==> src/rtl/huff_dec_ctrl.sv <==
// Huffman decoder job controller: loads the code table into the decoder, feeds coded bytes
// and counts decoded symbols to completion. Optional watchdog is enabled by HDC_TIMEOUT_EN.
module huff_dec_ctrl #(
    parameter int W  = 8,
    parameter int TW = 5,
    parameter int CW = 16
`ifdef HDC_TIMEOUT_EN
    ,
    parameter int TMO = 255
`endif
) (
    input  logic          clk,
    input  logic          rst,
    input  logic          start,
    input  logic          abort,
    input  logic [TW:0]   n_codes,
    input  logic [CW-1:0] n_bytes,
    input  logic [CW-1:0] n_syms,
    output logic [TW-1:0] tbl_addr,
    input  logic [W-1:0]  tbl_d,
    input  logic [W-1:0]  tbl_h,
    input  logic [W-1:0]  tbl_w,
    input  logic          src_valid,
    input  logic [W-1:0]  src_data,
    output logic          src_ready,
    output logic          dec_new_conf,
    output logic          dec_en_conf,
    output logic [W-1:0]  dec_d_conf,
    output logic [W-1:0]  dec_h_conf,
    output logic [W-1:0]  dec_w_conf,
    output logic          dec_ready_in,
    input  logic          dec_d_req,
    output logic [W-1:0]  dec_d_in,
    output logic          dec_en_in,
    input  logic          dec_en_out,
    output logic          busy,
    output logic          done,
    output logic          err
);

    localparam logic [2:0] IDLE  = 3'd0;
    localparam logic [2:0] CLEAR = 3'd1;
    localparam logic [2:0] LOAD  = 3'd2;
    localparam logic [2:0] RUN   = 3'd3;
    localparam logic [2:0] DRAIN = 3'd4;
    localparam logic [2:0] DONE  = 3'd5;

    logic [2:0]    state_reg, state_next;
    logic [TW:0]   n_codes_reg;
    logic [CW-1:0] n_bytes_reg;
    logic [CW-1:0] n_syms_reg;
    logic [TW:0]   idx_reg;
    logic [CW-1:0] bytes_sent_reg;
    logic [CW-1:0] sym_cnt_reg;
    logic [W-1:0]  dec_d_in_reg;
    logic          dec_en_in_reg;

    logic          kill;
    logic          active;
    logic          hs;
    logic          last_byte;
    logic [CW-1:0] sym_inc;
    logic          sym_hit;
    logic          wdog_fire;

    // abort only matters once a job is running; in IDLE it is a no-op
    assign kill      = abort && (state_reg != IDLE);
    assign active    = (state_reg == RUN) || (state_reg == DRAIN);
    assign src_ready = (state_reg == RUN) && dec_d_req && (bytes_sent_reg < n_bytes_reg);
    assign hs        = src_valid && src_ready;
    assign last_byte = hs && ((bytes_sent_reg + CW'(1)) == n_bytes_reg);
    assign sym_inc   = (sym_cnt_reg == '1) ? sym_cnt_reg : sym_cnt_reg + CW'(1);
    assign sym_hit   = active && dec_en_out && (sym_inc >= n_syms_reg);

`ifdef HDC_TIMEOUT_EN
    localparam int TMW = $clog2(TMO + 1);

    logic [TMW-1:0] tmo_cnt_reg;
    logic           err_reg;

    assign wdog_fire = active && !dec_en_out && (tmo_cnt_reg == TMW'(TMO - 1));

    always_ff @(posedge clk) begin
        if (rst || kill) begin
            tmo_cnt_reg <= '0;
            err_reg     <= 1'b0;
        end else begin
            if (!active || dec_en_out)
                tmo_cnt_reg <= '0;
            else if (!wdog_fire)
                tmo_cnt_reg <= tmo_cnt_reg + TMW'(1);
            if (state_reg == IDLE && start)
                err_reg <= 1'b0;
            else if (wdog_fire)
                err_reg <= 1'b1;
        end
    end

    assign err = (state_reg == DONE) && err_reg;
`else
    assign wdog_fire = 1'b0;
    assign err       = 1'b0;
`endif

    always_comb begin
        state_next = state_reg;
        case (state_reg)
            IDLE:  if (start) state_next = CLEAR;
            CLEAR: begin
                if (n_codes_reg != '0)
                    state_next = LOAD;
                else if (n_syms_reg == '0)
                    state_next = DONE;
                else
                    state_next = RUN;
            end
            // LOAD runs one extra cycle so the last ROM word is presented while still in LOAD
            LOAD:  if (idx_reg == n_codes_reg) state_next = (n_syms_reg == '0) ? DONE : RUN;
            RUN: begin
                if (sym_hit || wdog_fire)
                    state_next = DONE;
                else if ((bytes_sent_reg >= n_bytes_reg) || last_byte)
                    state_next = DRAIN;
            end
            DRAIN: if (sym_hit || wdog_fire) state_next = DONE;
            DONE:  state_next = IDLE;
            default: state_next = IDLE;
        endcase
    end

    always_ff @(posedge clk) begin
        if (rst || kill) begin
            state_reg      <= IDLE;
            n_codes_reg    <= '0;
            n_bytes_reg    <= '0;
            n_syms_reg     <= '0;
            idx_reg        <= '0;
            bytes_sent_reg <= '0;
            sym_cnt_reg    <= '0;
            dec_d_in_reg   <= '0;
            dec_en_in_reg  <= 1'b0;
        end else begin
            state_reg <= state_next;
            if (state_reg == IDLE && start) begin
                n_codes_reg    <= n_codes;
                n_bytes_reg    <= n_bytes;
                n_syms_reg     <= n_syms;
                idx_reg        <= '0;
                bytes_sent_reg <= '0;
                sym_cnt_reg    <= '0;
                dec_d_in_reg   <= '0;
            end
            if (state_reg == LOAD && idx_reg != n_codes_reg)
                idx_reg <= idx_reg + (TW+1)'(1);
            if (hs) begin
                bytes_sent_reg <= bytes_sent_reg + CW'(1);
                dec_d_in_reg   <= src_data;
            end
            dec_en_in_reg <= hs;
            if (active && dec_en_out)
                sym_cnt_reg <= sym_inc;
        end
    end

    assign busy         = (state_reg != IDLE);
    assign done         = (state_reg == DONE);
    assign dec_new_conf = (state_reg == CLEAR);
    assign dec_ready_in = active;
    assign dec_d_in     = dec_d_in_reg;
    assign dec_en_in    = dec_en_in_reg;
    assign dec_en_conf  = (state_reg == LOAD) && (idx_reg != '0);
    assign tbl_addr     = ((state_reg == LOAD) && (idx_reg < n_codes_reg)) ? idx_reg[TW-1:0] : '0;

    // ROM words pass straight through, gated so the conf buses read 0 outside a valid entry
    logic [W-1:0] tbl_word  [3];
    logic [W-1:0] conf_word [3];

    assign tbl_word[0] = tbl_d;
    assign tbl_word[1] = tbl_h;
    assign tbl_word[2] = tbl_w;

    genvar gi;
    generate
        for (gi = 0; gi < 3; gi++) begin : g_conf
            assign conf_word[gi] = dec_en_conf ? tbl_word[gi] : '0;
        end
    endgenerate

    assign dec_d_conf = conf_word[0];
    assign dec_h_conf = conf_word[1];
    assign dec_w_conf = conf_word[2];

endmodule

==> config.mk <==
export PLATFORM = ihp-sg13g2
export DESIGN_NAME = huff_dec_ctrl
export DESIGN_NICKNAME = d
export VERILOG_FILES = /design/src/rtl/huff_dec_ctrl.sv
export SDC_FILE = /design/constraint.sdc
export NUM_CORES = 1
export LEC_CHECK = 0
export ABC_AREA = 1
export BUFFER_PORTS_ARGS = -buffer_cell sg13g2_buf_2
export CORE_ASPECT_RATIO = 1.25
export CORE_UTILIZATION = 55
export DETAILED_ROUTE_END_ITERATION = 10
export GPL_ROUTABILITY_DRIVEN = 0
export PLACE_DENSITY = 0.77
export SETUP_SLACK_MARGIN = 0.15
export SLEW_MARGIN = 30
export SYNTH_ARGS = -nofsm -noshare
export SYNTH_HDL_FRONTEND = slang
export SYNTH_SLANG_ARGS = --single-unit
==> constraint.sdc <==
create_clock -name clk -period 2.6 [get_ports clk]
set_clock_uncertainty 0.15 [all_clocks]
set_input_delay 0.52 -clock clk [delete_from_list [all_inputs] [get_ports clk]]
set_output_delay 0.52 -clock clk [all_outputs]
set_load 0.01 [all_outputs]
==> ihp-sg13g2_excerpts/config.mk <==
# Excerpt of ihp-sg13g2/config.mk
# The design's config.mk overrides what is set with ?=.
export DONT_USE_CELLS += \
sg13g2_lgcp_1 \
sg13g2_sighold \
sg13g2_slgcp_1 \
sg13g2_dfrbp_2
export IO_PLACER_V ?= Metal2
export IO_PLACER_H ?= Metal3
export CORE_MARGIN ?= 17.5
export PLACE_DENSITY ?= 0.65
export MIN_ROUTING_LAYER    ?= Metal2
export MAX_ROUTING_LAYER    ?= Metal5
==> ihp-sg13g2_excerpts/tech.lef <==
# Excerpt of ihp-sg13g2/lef/sg13g2_tech.lef
LAYER Metal1
  TYPE ROUTING ;
  DIRECTION HORIZONTAL ;
  PITCH 0.42 ;
  WIDTH 0.16 ;
END Metal1
LAYER Metal2
  TYPE ROUTING ;
  DIRECTION VERTICAL ;
  PITCH 0.48 ;
  WIDTH 0.20 ;
END Metal2
LAYER Metal3
  TYPE ROUTING ;
  DIRECTION HORIZONTAL ;
  PITCH 0.42 ;
  WIDTH 0.20 ;
END Metal3
LAYER Metal4
  TYPE ROUTING ;
  DIRECTION VERTICAL ;
  PITCH 0.48 ;
  WIDTH 0.20 ;
END Metal4
LAYER Metal5
  TYPE ROUTING ;
  DIRECTION HORIZONTAL ;
  PITCH 0.42 ;
  WIDTH 0.20 ;
END Metal5
# Excerpt of ihp-sg13g2/lef/sg13g2_stdcell.lef
SITE CoreSite
  CLASS CORE ;
  SIZE 0.48 BY 3.78 ;
END CoreSite
==> ihp-sg13g2_excerpts/setRC.tcl <==
# Excerpt of ihp-sg13g2/setRC.tcl
# Resistance in kohm and capacitance in pF, per um of wire. Final timing uses extracted values instead.
set_layer_rc -layer Metal2 -resistance 2.53519E-03 -capacitance 1.69121E-04
set_layer_rc -layer Metal3 -resistance 1.54329E-03 -capacitance 1.82832E-04
set_layer_rc -layer Metal4 -resistance 6.31424E-04 -capacitance 1.66454E-04
set_layer_rc -layer Metal5 -resistance 6.84051E-04 -capacitance 8.57431E-05
set_wire_rc -signal -resistance 2.07259E-03 -capacitance 1.73072E-04
set_wire_rc -clock -resistance 2.48603E-03 -capacitance 1.44812E-04
==> ihp-sg13g2_excerpts/cells.lib <==
/* Parts of the Liberty data used for synthesis and timing (excerpt, values as in the source). It
   holds, for a selection of cell families, the type with the most total area after synthesis of run
   1. Some cells of the worst setup path after synthesis of run 1 are included. Some of that path's
   arcs have their delay table, with only the index points near the path's slews and loads. Other
   cells, attributes and tables are omitted. */
/* ihp-sg13g2/lib/sg13g2_stdcell_typ_1p20V_25C.lib */
library (sg13g2_stdcell_typ_1p20V_25C) {
  delay_model : table_lookup;
  capacitive_load_unit (1,pf);
  leakage_power_unit : "1pW";
  time_unit : "1ns";
  voltage_unit : "1V";
  nom_temperature : 25;
  nom_voltage : 1.2;
  operating_conditions (sg13g2_stdcell_typ_1p20V_25C) {
    process : 1;
    temperature : 25;
    voltage : 1.2;
  }
  lu_table_template (TIMING_DELAY_7x7ds1) {
    variable_1 : input_net_transition;
    variable_2 : total_output_net_capacitance;
  }
  cell (sg13g2_a21oi_1) {
    area : 9.072;
    cell_leakage_power : 114.477;
    pin (Y) {
      direction : "output";
      function : "!((A1*A2)+B1)";
    }
    pin (A1) {
      direction : "input";
      capacitance : 0.00301392;
    }
    pin (A2) {
      direction : "input";
      capacitance : 0.00304949;
    }
    pin (B1) {
      direction : "input";
      capacitance : 0.00287829;
    }
  }
  cell (sg13g2_buf_16) {
    area : 45.36;
    pin (X) {
      direction : "output";
      function : "A";
      timing () {
        related_pin : "A";
        timing_sense : positive_unate;
        timing_type : combinational;
        cell_fall (TIMING_DELAY_7x7ds1) {
          index_1 ("0.0186, 0.0966");
          index_2 ("0.001, 0.3744");
          values ( \
            "0.0631229, 0.12956", \
            "0.100157, 0.167888" \
          );
        }
      }
    }
    pin (A) {
      direction : "input";
      capacitance : 0.0170499;
    }
  }
  cell (sg13g2_dfrbpq_1) {
    area : 48.9888;
    cell_leakage_power : 510.516;
    pin (Q) {
      direction : "output";
      function : "IQ";
      timing () {
        related_pin : "CLK";
        timing_sense : non_unate;
        timing_type : rising_edge;
        cell_rise (TIMING_DELAY_7x7ds1) {
          index_1 ("0.0186, 0.0966, 0.174");
          index_2 ("0.001, 0.0234");
          values ( \
            "0.156312, 0.221556", \
            "0.193883, 0.259702", \
            "0.219552, 0.28525" \
          );
        }
      }
    }
    pin (CLK) {
      direction : "input";
      capacitance : 0.00276968;
    }
    pin (D) {
      direction : "input";
      capacitance : 0.00141962;
    }
    pin (RESET_B) {
      direction : "input";
      capacitance : 0.00508666;
    }
    ff (IQ,IQN) {
      clear : "RESET_B'";
      clocked_on : "CLK";
      next_state : "D";
    }
  }
  cell (sg13g2_nand2_1) {
    area : 7.2576;
    cell_leakage_power : 81.2456;
    pin (Y) {
      direction : "output";
      function : "!(A*B)";
    }
    pin (A) {
      direction : "input";
      capacitance : 0.00288593;
    }
    pin (B) {
      direction : "input";
      capacitance : 0.00297812;
    }
  }
  cell (sg13g2_nand3_1) {
    area : 9.072;
    pin (Y) {
      direction : "output";
      function : "!(A*B*C)";
      timing () {
        related_pin : "A";
        timing_sense : negative_unate;
        timing_type : combinational;
        cell_fall (TIMING_DELAY_7x7ds1) {
          index_1 ("0.0186, 0.0966, 0.174, 0.3294");
          index_2 ("0.001, 0.0234");
          values ( \
            "0.0439296, 0.180243", \
            "0.0694206, 0.217081", \
            "0.0856332, 0.252329", \
            "0.108146, 0.311207" \
          );
        }
      }
    }
    pin (A) {
      direction : "input";
      capacitance : 0.00287977;
    }
    pin (B) {
      direction : "input";
      capacitance : 0.00300949;
    }
    pin (C) {
      direction : "input";
      capacitance : 0.00297917;
    }
  }
  cell (sg13g2_nor3_2) {
    area : 16.3296;
    pin (Y) {
      direction : "output";
      function : "!(A+B+C)";
      timing () {
        related_pin : "A";
        timing_sense : negative_unate;
        timing_type : combinational;
        cell_rise (TIMING_DELAY_7x7ds1) {
          index_1 ("0.0186, 0.0966");
          index_2 ("0.001, 0.0468");
          values ( \
            "0.0698204, 0.274513", \
            "0.0948904, 0.301871" \
          );
        }
      }
    }
    pin (A) {
      direction : "input";
      capacitance : 0.00575969;
    }
    pin (B) {
      direction : "input";
      capacitance : 0.0057518;
    }
    pin (C) {
      direction : "input";
      capacitance : 0.00557185;
    }
  }
}
Word-level counts from Yosys, hierarchy flattened
Index checks and enable logic that the tools add are counted.
{ "word_totals": {"register_bits": 88, "elab_cells": 72, "input_bits": 77, "output_inout_bits": 45} }
{ "classes": {"n_mux": 20, "n_reduce_logical": 23, "n_lt_le_gt_ge": 4, "eq_ne": 13, "add_sub_neg": 3} }
{ "ops": {"columns": ["cell", "n"], "rows": [
  ["2-to-1 mux 16 bit", 4],
  ["2-to-1 mux 8 bit", 5],
  ["adder 16 x 1 -> 16 bit, second input constant", 2],
  [">= comparator 16 bit", 2],
  ["2-to-1 mux 3 bit", 7],
  ["== test 16 bit", 1],
  ["== test 16 bit, second input constant", 1],
  ["zero test 16 bit", 1],
  ["< comparator 16 bit", 1],
  ["case mux 3 bit (5 select lines)", 1],
  ["2-to-1 mux 6 bit", 2],
  ["nonzero test 6 bit", 2],
  ["logical AND 1 bit", 11],
  ["adder 6 x 1 -> 6 bit, second input constant", 1],
  ["== test 3 x 2 -> 1 bit, second input constant", 2],
  ["== test 3 bit, second input constant", 2],
  ["== test 6 bit", 1],
  ["< comparator 6 bit", 1],
  ["inequality test 2 bit, second input constant", 3],
  ["inequality test 6 bit", 1],
  ["nonzero test 2 bit", 3],
  ["2-to-1 mux 5 bit", 1],
  ["AND reduction 4 bit", 1],
  ["== test 3 x 1 -> 1 bit, second input constant", 1],
  ["4 further kinds", 6]
]} }

Logic depth before layout (Yosys ltp)
Gate-level depths: netlist of run 1.
{ "depth": {"depth_word": 9, "ltp_mapped": 29, "depth_no_buf": 28} }

Worst setup path after synthesis of run 1
No wires, ideal clock.
{ "synth_path": {"path_kind": "reg-to-reg", "start": "register sym_cnt_reg[0]", "end": "register state_reg[0]", "required_ns": 2.332, "path_slack_ns": 0.167, "period_less_slack_ns": 2.433, "path_stages_with_launch": 25, "setup_ns": 0.118, "arrival_ns": 2.165, "n_path_buf": 2, "cell_sequence": "dfrbpq_1 nand2_2 nor3_2 nand4_1 nor3_2 nand4_1 nor3_2 nand3_1 buf_4 buf_16 nand2_2 nor2_2 nor3_2 nor2b_2 and2_1 nand2_2 nand2_2 nand2_2 nand2_2 nand2_2 nand2_2 nand2_2 a21oi_2 nand2_2 nor2b_2"} }
{ "synth_via": {"elab_chain_cells": 6, "elab_cells_between_ends": 10, "classes_between": "1 x add/sub; 1 x order compare; 3 x eq/ne; 3 x mux; 2 x reduce/logical"} }
{ "synth_rtl": {"columns": ["item", "line", "source"], "rows": [
  ["from (decl)", "54", "logic [CW-1:0] sym_cnt_reg;"],
  ["from (signal assigned)", "161", "sym_cnt_reg <= sym_inc;"],
  ["adder 16 x 1 -> 16 bit / == test 16 bit (equally long branches)", "72", "assign sym_inc = (sym_cnt_reg == '1) ? sym_cnt_reg : sym_cnt_reg + CW'(1);"],
  ["2-to-1 mux 16 bit *", "72", null],
  [">= comparator 16 bit *", "73", "assign sym_hit = active && dec_en_out && (sym_inc >= n_syms_reg);"],
  ["logical AND 1 bit *", "73", null],
  ["2-to-1 mux 3 bit, or another cell as far along", "120", "if (sym_hit || wdog_fire)"],
  ["case mux 3 bit (5 select lines) / AND reduction 4 bit (equally long branches)", null, null],
  ["to (signal assigned)", "143", "state_reg <= state_next;"],
  ["to (decl)", "48", "logic [2:0] state_reg, state_next;"]
]} }
Mark *: on every way between the ends. The rest lies on a longest branch, timed or not.
A chain may end at the register's enable or synchronous reset.

Worst setup path after layout of run 1
{ "layout_path": {"start": "register sym_cnt_reg[1]", "end": "register state_reg[0]"} }
Same word-level chain as after synthesis.

Use of the excerpt's cells after synthesis of run 1
{ "synth_cells_by_type": {"columns": ["cell_type", "n", "total_area_um2"], "rows": [
  ["dfrbpq_1", 88, 4311.0],
  ["nand2_1", 104, 754.8],
  ["a21oi_1", 81, 734.8],
  ["nand3_1", 22, 199.6],
  ["nor3_2", 4, 65.3],
  ["buf_16", 1, 45.4],
  ["types not in the excerpt (27)", 425, 3658.6],
  ["total", 725, 9769.5]
]} }

Cell delays on the worst setup path before layout of run 1
No wires, ideal clock.
{ "synth_launch": {"path_kind": "reg-to-reg", "launch_clk_at_ns": 0.0000} }
{ "synth_arcs": {"columns": ["cell_type", "arc", "edge_in_out", "input_slew_ns", "fanout", "output_load_pF", "arc_delay_ns"], "rows": [
  ["dfrbpq_1", "CLK -> Q", "rise -> rise", 0.0000, 4, 0.0175, 0.1954],
  ["nand2_2", "A -> Y", "rise -> fall", 0.0806, 3, 0.0136, 0.0766],
  ["nor3_2", "C -> Y", "fall -> rise", 0.0620, 4, 0.0132, 0.1154],
  ["nand4_1", "A -> Y", "rise -> fall", 0.1229, 2, 0.0082, 0.1514],
  ["nor3_2", "C -> Y", "fall -> rise", 0.1385, 4, 0.0119, 0.1301],
  ["nand4_1", "A -> Y", "rise -> fall", 0.1255, 4, 0.0165, 0.2231],
  ["nor3_2", "C -> Y", "fall -> rise", 0.2202, 2, 0.0058, 0.1151],
  ["nand3_1", "A -> Y", "rise -> fall", 0.1022, 1, 0.0036, 0.0875],
  ["buf_4", "A -> X", "fall -> fall", 0.0681, 5, 0.0281, 0.1052],
  ["buf_16", "A -> X", "fall -> fall", 0.0375, 10, 0.0319, 0.0776],
  ["nand2_2", "A -> Y", "fall -> rise", 0.0226, 3, 0.0116, 0.0370],
  ["nor2_2", "B -> Y", "rise -> fall", 0.0430, 2, 0.0086, 0.0374],
  ["nor3_2", "A -> Y", "fall -> rise", 0.0338, 1, 0.0027, 0.0824],
  ["nor2b_2", "B_N -> Y", "rise -> rise", 0.0608, 2, 0.0057, 0.1130],
  ["and2_1", "B -> X", "rise -> rise", 0.0460, 1, 0.0060, 0.0970],
  ["nand2_2", "B -> Y", "rise -> fall", 0.0394, 1, 0.0055, 0.0500],
  ["nand2_2", "A -> Y", "fall -> rise", 0.0339, 1, 0.0057, 0.0313],
  ["nand2_2", "A -> Y", "rise -> fall", 0.0335, 1, 0.0055, 0.0420],
  ["nand2_2", "A -> Y", "fall -> rise", 0.0322, 1, 0.0057, 0.0309],
  ["nand2_2", "A -> Y", "rise -> fall", 0.0333, 1, 0.0055, 0.0420],
  ["nand2_2", "A -> Y", "fall -> rise", 0.0392, 1, 0.0057, 0.0328],
  ["nand2_2", "A -> Y", "rise -> fall", 0.0322, 3, 0.0169, 0.0676],
  ["a21oi_2", "A1 -> Y", "fall -> rise", 0.0665, 3, 0.0119, 0.0914],
  ["nand2_2", "B -> Y", "rise -> fall", 0.0815, 1, 0.0026, 0.0567],
  ["nor2b_2", "B_N -> Y", "fall -> fall", 0.0300, 1, 0.0014, 0.0760]
]} }
{ "synth_path_end": {"arrival_ns": 2.1649, "required_ns": 2.3320, "path_slack_ns": 0.1671} }

==> out/summary.txt, run 1 <==
Status = finished, violations left
Failing checks = max-fanout violations
Worst Path Required = 2.63 ns
Clk pin slew, worst setup/hold paths = 0.03 ns
# IOs = 122
Setup WS post-layout = 0.103 ns
Final period utilization = 0.960
Routed length per instance = 21.1 um
Endpoint type of the worst setup path = flip-flop
Max-fanout violation count = 1
Core ar. = 0.0175 sq mm
Leading area contributor after synthesis = dfrbpq_1
Vias in the first global route = 5287
HPWL Detailed = 16800 um
Gate power share = 0.258
Iter 0 DRT Violations = 389
WS Path Type = flip-flop to flip-flop
Synth unique cells = 33
Rows = 39
DR DRC count = 0
Share of cells above drive strength 1 = 0.213
Vias = 5588
Fmax = 0.401 GHz
Clock share of power = 0.284
Maximum fanout along the worst path = 8
Syn Std Cell Area = 0.00977 sq mm
Initial antenna violation count = 0
DRT antenna net count = 0
Flop and latch count out of synthesis = 88
First-pass GRT wire length = 33400 um
Hold Vio Cnt, Final = 0
Rel. slew slack = 0.845
Die area = 0.0284 sq mm
Share of Yosys cell area claimed by the top area cell type = 0.441
Detailed Routing Iterations Pass 1 = 4
Synth area leaders = dfrbpq_1 44%, nand2_1 7.7%, a21oi_1 7.5%
Post-synth top cells = 104 x inv_1, 104 x nand2_1, 88 x dfrbpq_1, 81 x a21oi_1, 66 x nor2_1
Tmin final = 2.50 ns
Total gr overflow = 0
Number of diodes = 0
Largest net degree at the start of global routing = 17
Post-Syn Instances = 725
Sw Share = 0.272
Pins Over Slew Limit = 0
Worst skew pair latency = 0.30 ns
Final #Nets = 1089
Clk buf depth = 2
Setup violators final = 0
Vias per inst = 5.49
Cell area after placement = 0.0115 sq mm
VDD IR-drop max = 0.00735 V
Count of yosys warnings during synthesis = 1
Hold Buf Count CTS = 0
Setup TNS = 0 ns
Clock Sink Count = 88
Initial Util = 0.559
Total Wirelength = 21500 um
Avg Cell Area, Syn = 13.5 sq um
Worst-Margin Slew = 0.389 ns
Layout Area Growth over Synthesis = 31.0%
Max Cap Viol = 0
Cells on Worst Hold Path = 2
Synth Flop Type = dfrbpq_1
Critical Path Start Type = flip-flop
Die height = 184 um
Sequential power share = 0.458
Unrepaired setup endpoints after global routing = true
Pleak = 369 nW
Total track usage = 0.101
Sequential area share after synthesis = 0.441
Final Instance Area = 0.0128 sq mm
Power density cells = 372 mW/mm^2
Hold WC Path Type = flip-flop to flip-flop
R2r worst-path depth = 23
Tap cells = 0
H-tree levels = 4
Die Width = 154 um
Cts bufs inserted = 17
Power after layout = 4.76 mW
# port buffers = 120
Switching Power = 1.30 mW
Critical Path AT = 2.53 ns
Root buf cell = buf_8
P_int = 3.46 mW
CTS tree = done
Placement Setup Slack = -0.0140 ns
per-stage QoR:
stage                     std cells  utilization  hold slack (ns)
after detailed placement        948        0.661            0.148
after global placement          948        0.661            0.142
after global routing           1018        0.732            0.170
after CTS                      1004        0.721            0.156
final                          1018        0.732            0.153
after floorplan                 812            -            0.123
worst max-delay path, stage by stage (launching register included):
cell and delay (ns):
dfrbpq_2 0.19, nand2_2 0.06, nor3_2 0.10, nand4_1 0.17, nor3_2 0.13, nand4_1 0.16, nor3_2 0.11, nand3_1 0.12
buf_4 0.13, buf_1 0.07, o21ai_1 0.07, nor2_1 0.09, nor3_1 0.11, and2_1 0.12, nand2_2 0.05, nand2_2 0.03
nand2_2 0.04, nand2_2 0.03, nand2_2 0.04, nand2_2 0.03, nand2_2 0.09, a21oi_2 0.12, nand2_2 0.07, nor2b_2 0.09
layout make-up:
type | instances | area, sq um
clock inverter | 8 | 43.5
fill | 840 | 4680
inverter | 108 | 606
sequential | 88 | 4320
tie | 89 | 646
timing repair buffer | 212 | 1790
clock buffer | 17 | 749
multi-input combinational | 496 | 4640
kinds of logic (layout without fill, tap and decap cells):
logic type / Yosys count / count (layout) / synth area share
buf+inv: 139 / 345 / 0.0903
simple gates: 296 / 296 / 0.257
xor+xnor: 29 / 29 / 0.0431
compound gates: 171 / 171 / 0.167
flops: 88 / 88 / 0.441
other cells: 2 / 89 / 0.00149
cells in the final DEF, fill, tap and decap left out, types with 24 or more instances in the layout:
cell type / Yosys / final
nand2_2: 17 / 29
buf_2: 0 / 129
tiehi: 1 / 88
nand2_1: 104 / 92
dfrbpq_1: 88 / 85
o21ai_1: 56 / 56
a21oi_1: 81 / 78
inv_1: 104 / 106
a22oi_1: 27 / 27
nor2b_1: 35 / 34
buf_1: 28 / 80
nor2_1: 66 / 64
xnor2_1: 24 / 24
power by group through the flow:
stage               Clock (mW)  Combinational [mW]  Sequential (mW)
global route              1.43                1.38             2.19
finish                    1.35                1.23             2.18
CTS                       1.37                1.20             2.18
detailed placement           0                1.19             2.20
global placement             0                1.15             2.19
floorplan                    0               0.837             2.17
repair_timing:
item                                    CTS  global route
resized for setup                        11            32
setup buffers                            31            14
endpoints found under the setup margin   12            23
pin swaps                                22            27
per-layer routing:
metal / vias to the layer above / routed length (um) / global-route usage
Metal4: 2 / 1420 / 0.00339
Metal5: - / 14 / 0
Metal1: 2914 / - / -
Metal2: 2436 / 12600 / 0.290
Metal3: 236 / 7490 / 0.132
worst paths after layout:
path,slack [ns],start,to
worst max-delay path,0.10,sym_cnt_reg[1],state_reg[0]
worst min-delay path,0.15,bytes_sent_reg[11],bytes_sent_reg[11]
worst max register to register,0.10,sym_cnt_reg[1],state_reg[0]
worst min register to register,0.15,bytes_sent_reg[11],bytes_sent_reg[11]
Note: power is estimated with default switching activity, not from simulation.
==> run 2, diff against run 1 <==
Settings changed: CORE_UTILIZATION 55 to 51, PLACE_DENSITY 0.77 to 0.75.
Clock period 2.6 ns to 2.1 ns, I/O delays scaled along.
==> out/summary.txt, run 2 (synthesis gave the netlist of run 1 again) <==
Status = finished, violations left
Failing checks = max-fanout violations, negative setup slack
Max-fanout violation count = 1
Core ar. = 0.0187 sq mm
CTS tree = done
Tap cells = 0
Die area = 0.0301 sq mm
Sw Share = 0.273
Clock Sink Count = 88
Unrepaired setup endpoints after global routing = true
Delay-heaviest family, CP = simple AND/OR/NAND/NOR gates
WS Path Type = flip-flop to flip-flop
Hold_ws = 0.136 ns
Power density cells = 450 mW/mm^2
Hold Vio Cnt, Final = 0
Routed length per instance = 21.3 um
Number of diodes = 0
Worst-Margin Slew = 0.348 ns
First-pass GRT wire length = 35300 um
Vias per inst = 5.39
P_int = 4.36 mW
HPWL Detailed = 18100 um
Slowest Stage Delay on Critical Path = 0.20 ns
Final Instance Area = 0.0133 sq mm
Final #Nets = 1133
Critical Path Slowest Stage Cell = dfrbpq_1
Total gr overflow = 0
Layout Area Growth over Synthesis = 36.5%
DR WL Metal4 = 1300 um
Setup violators final = 27
Final Non-Filler Cells = 1062
Share of cells above drive strength 1 = 0.226
Max Cap Viol = 0
Total Wirelength = 22700 um
Most Frequent Cell on Critical Path = nand2_2
WP buf/inv = 2
Vias = 5729
Initial Util = 0.524
Hold WC Path Type = primary input to flip-flop
Fmax = 0.400 GHz
# IOs = 122
Total track usage = 0.101
Final period utilization = 1.19
Largest net degree at the start of global routing = 17
# placed instances = 1017
Clk buf depth = 2
H-tree levels = 4
Die height = 190 um
Hold Buf Count CTS = 0
Routed Metal3 length = 8320 um
Rows = 40
VDD IR-drop max = 0.0161 V
Most common cell after layout, fill and taps aside = buf_2
Worst Path Required = 2.12 ns
# port buffers = 120
Iter 0 DRT Violations = 449
Critical Path AT = 2.53 ns
Detailed Routing Iterations Pass 1 = 5
DRT antenna net count = 0
Cell area after placement = 0.0121 sq mm
Power after layout = 6.00 mW
DR DRC count = 0
Switching Power = 1.64 mW
FILL cells = 912
WL Metal2 = 13000 um
Sequential power share = 0.449
Clock share of power = 0.279
Die Width = 159 um
Tmin final = 2.50 ns
Initial antenna violation count = 0
Maximum fanout along the worst path = 4
Endpoint type of the worst setup path = flip-flop
Setup WS post-layout = -0.401 ns
Worst skew pair latency = 0.30 ns
Pins Over Slew Limit = 0
Pleak = 415 nW
Cts bufs inserted = 17
Gate power share = 0.272
Root buf cell = buf_8
Most frequent cells in the layout = 133 x buf_2, 112 x buf_1, 107 x inv_1
Rel. slew slack = 0.861
Critical Path Start Type = flip-flop
Clk pin slew, worst setup/hold paths = 0.03 ns
Vias in the first global route = 5501
## run 2: cell types whose count changed in the layout (fill, tap and decap cells not counted), sizes merged
cell  previous run  this run
buf            229       273
## run 2: power by group through the flow
stage	Combinational, mW	Clock [mW]	Sequential [mW]
after floorplan	1.04	0	2.69
after CTS	1.61	1.70	2.70
after global routing	1.83	1.77	2.71
after global placement	1.48	0	2.71
final	1.63	1.67	2.70
after detailed placement	1.54	0	2.72
## run 2: area by class of cell
class                           instances  area [sq um]  share of cell area
Clock inverter                          8          43.5             0.00327
Sequential cell                        88          4320               0.324
Clock buffer                           17           749              0.0562
Inverter                              108           611              0.0459
Multi-Input combinational cell        496          4700               0.352
Tie cell                               89           646              0.0484
Timing Repair Buffer                  256          2270               0.170
## run 2: repair_timing
item | 4_1_cts | 5_1_grt
endpoints found under the hold margin | 0 | 0
pin swaps | 2 | 12
setup endpoints to repair | 45 | 62
resized for setup | 35 | 33
setup buffers | 11 | 9
## run 2: layer usage
metal / up-vias / global-route usage / share of wire
Metal5: - / 0 / 0.000088
Metal3: 224 / 0.135 / 0.37
Metal2: 2496 / 0.285 / 0.58
Metal1: 3007 / - / -
Metal4: 2 / 0.00226 / 0.057
## run 2: final timing paths
kind / from / endpoint / slack, ns / cells past startpoint
setup / recovery: sym_cnt_reg[2] / state_reg[0] / -0.40 / 29
hold / removal: n_bytes[10] / n_bytes_reg[10] / 0.14 / 3
setup reg to reg: sym_cnt_reg[2] / state_reg[0] / -0.40 / 29
hold reg to reg: sym_cnt_reg[12] / sym_cnt_reg[12] / 0.16 / 2
## run 2: per-stage QoR
stage	utilization	TNS, ns	setup WS (ns)
after global routing	0.715	-8.22	-0.620
after global placement	0.648	-2.67	-0.217
final	0.715	-3.29	-0.401
after detailed placement	0.648	-3.91	-0.365
after floorplan	-	-0.858	-0.310
after CTS	0.704	-3.28	-0.361
## run 2: tightest hold or removal path: cells and delay by family
kind,cells,cell delay (ns)
buffers and inverters,2,0.09
AOI/OAI and AO/OA,1,0.04
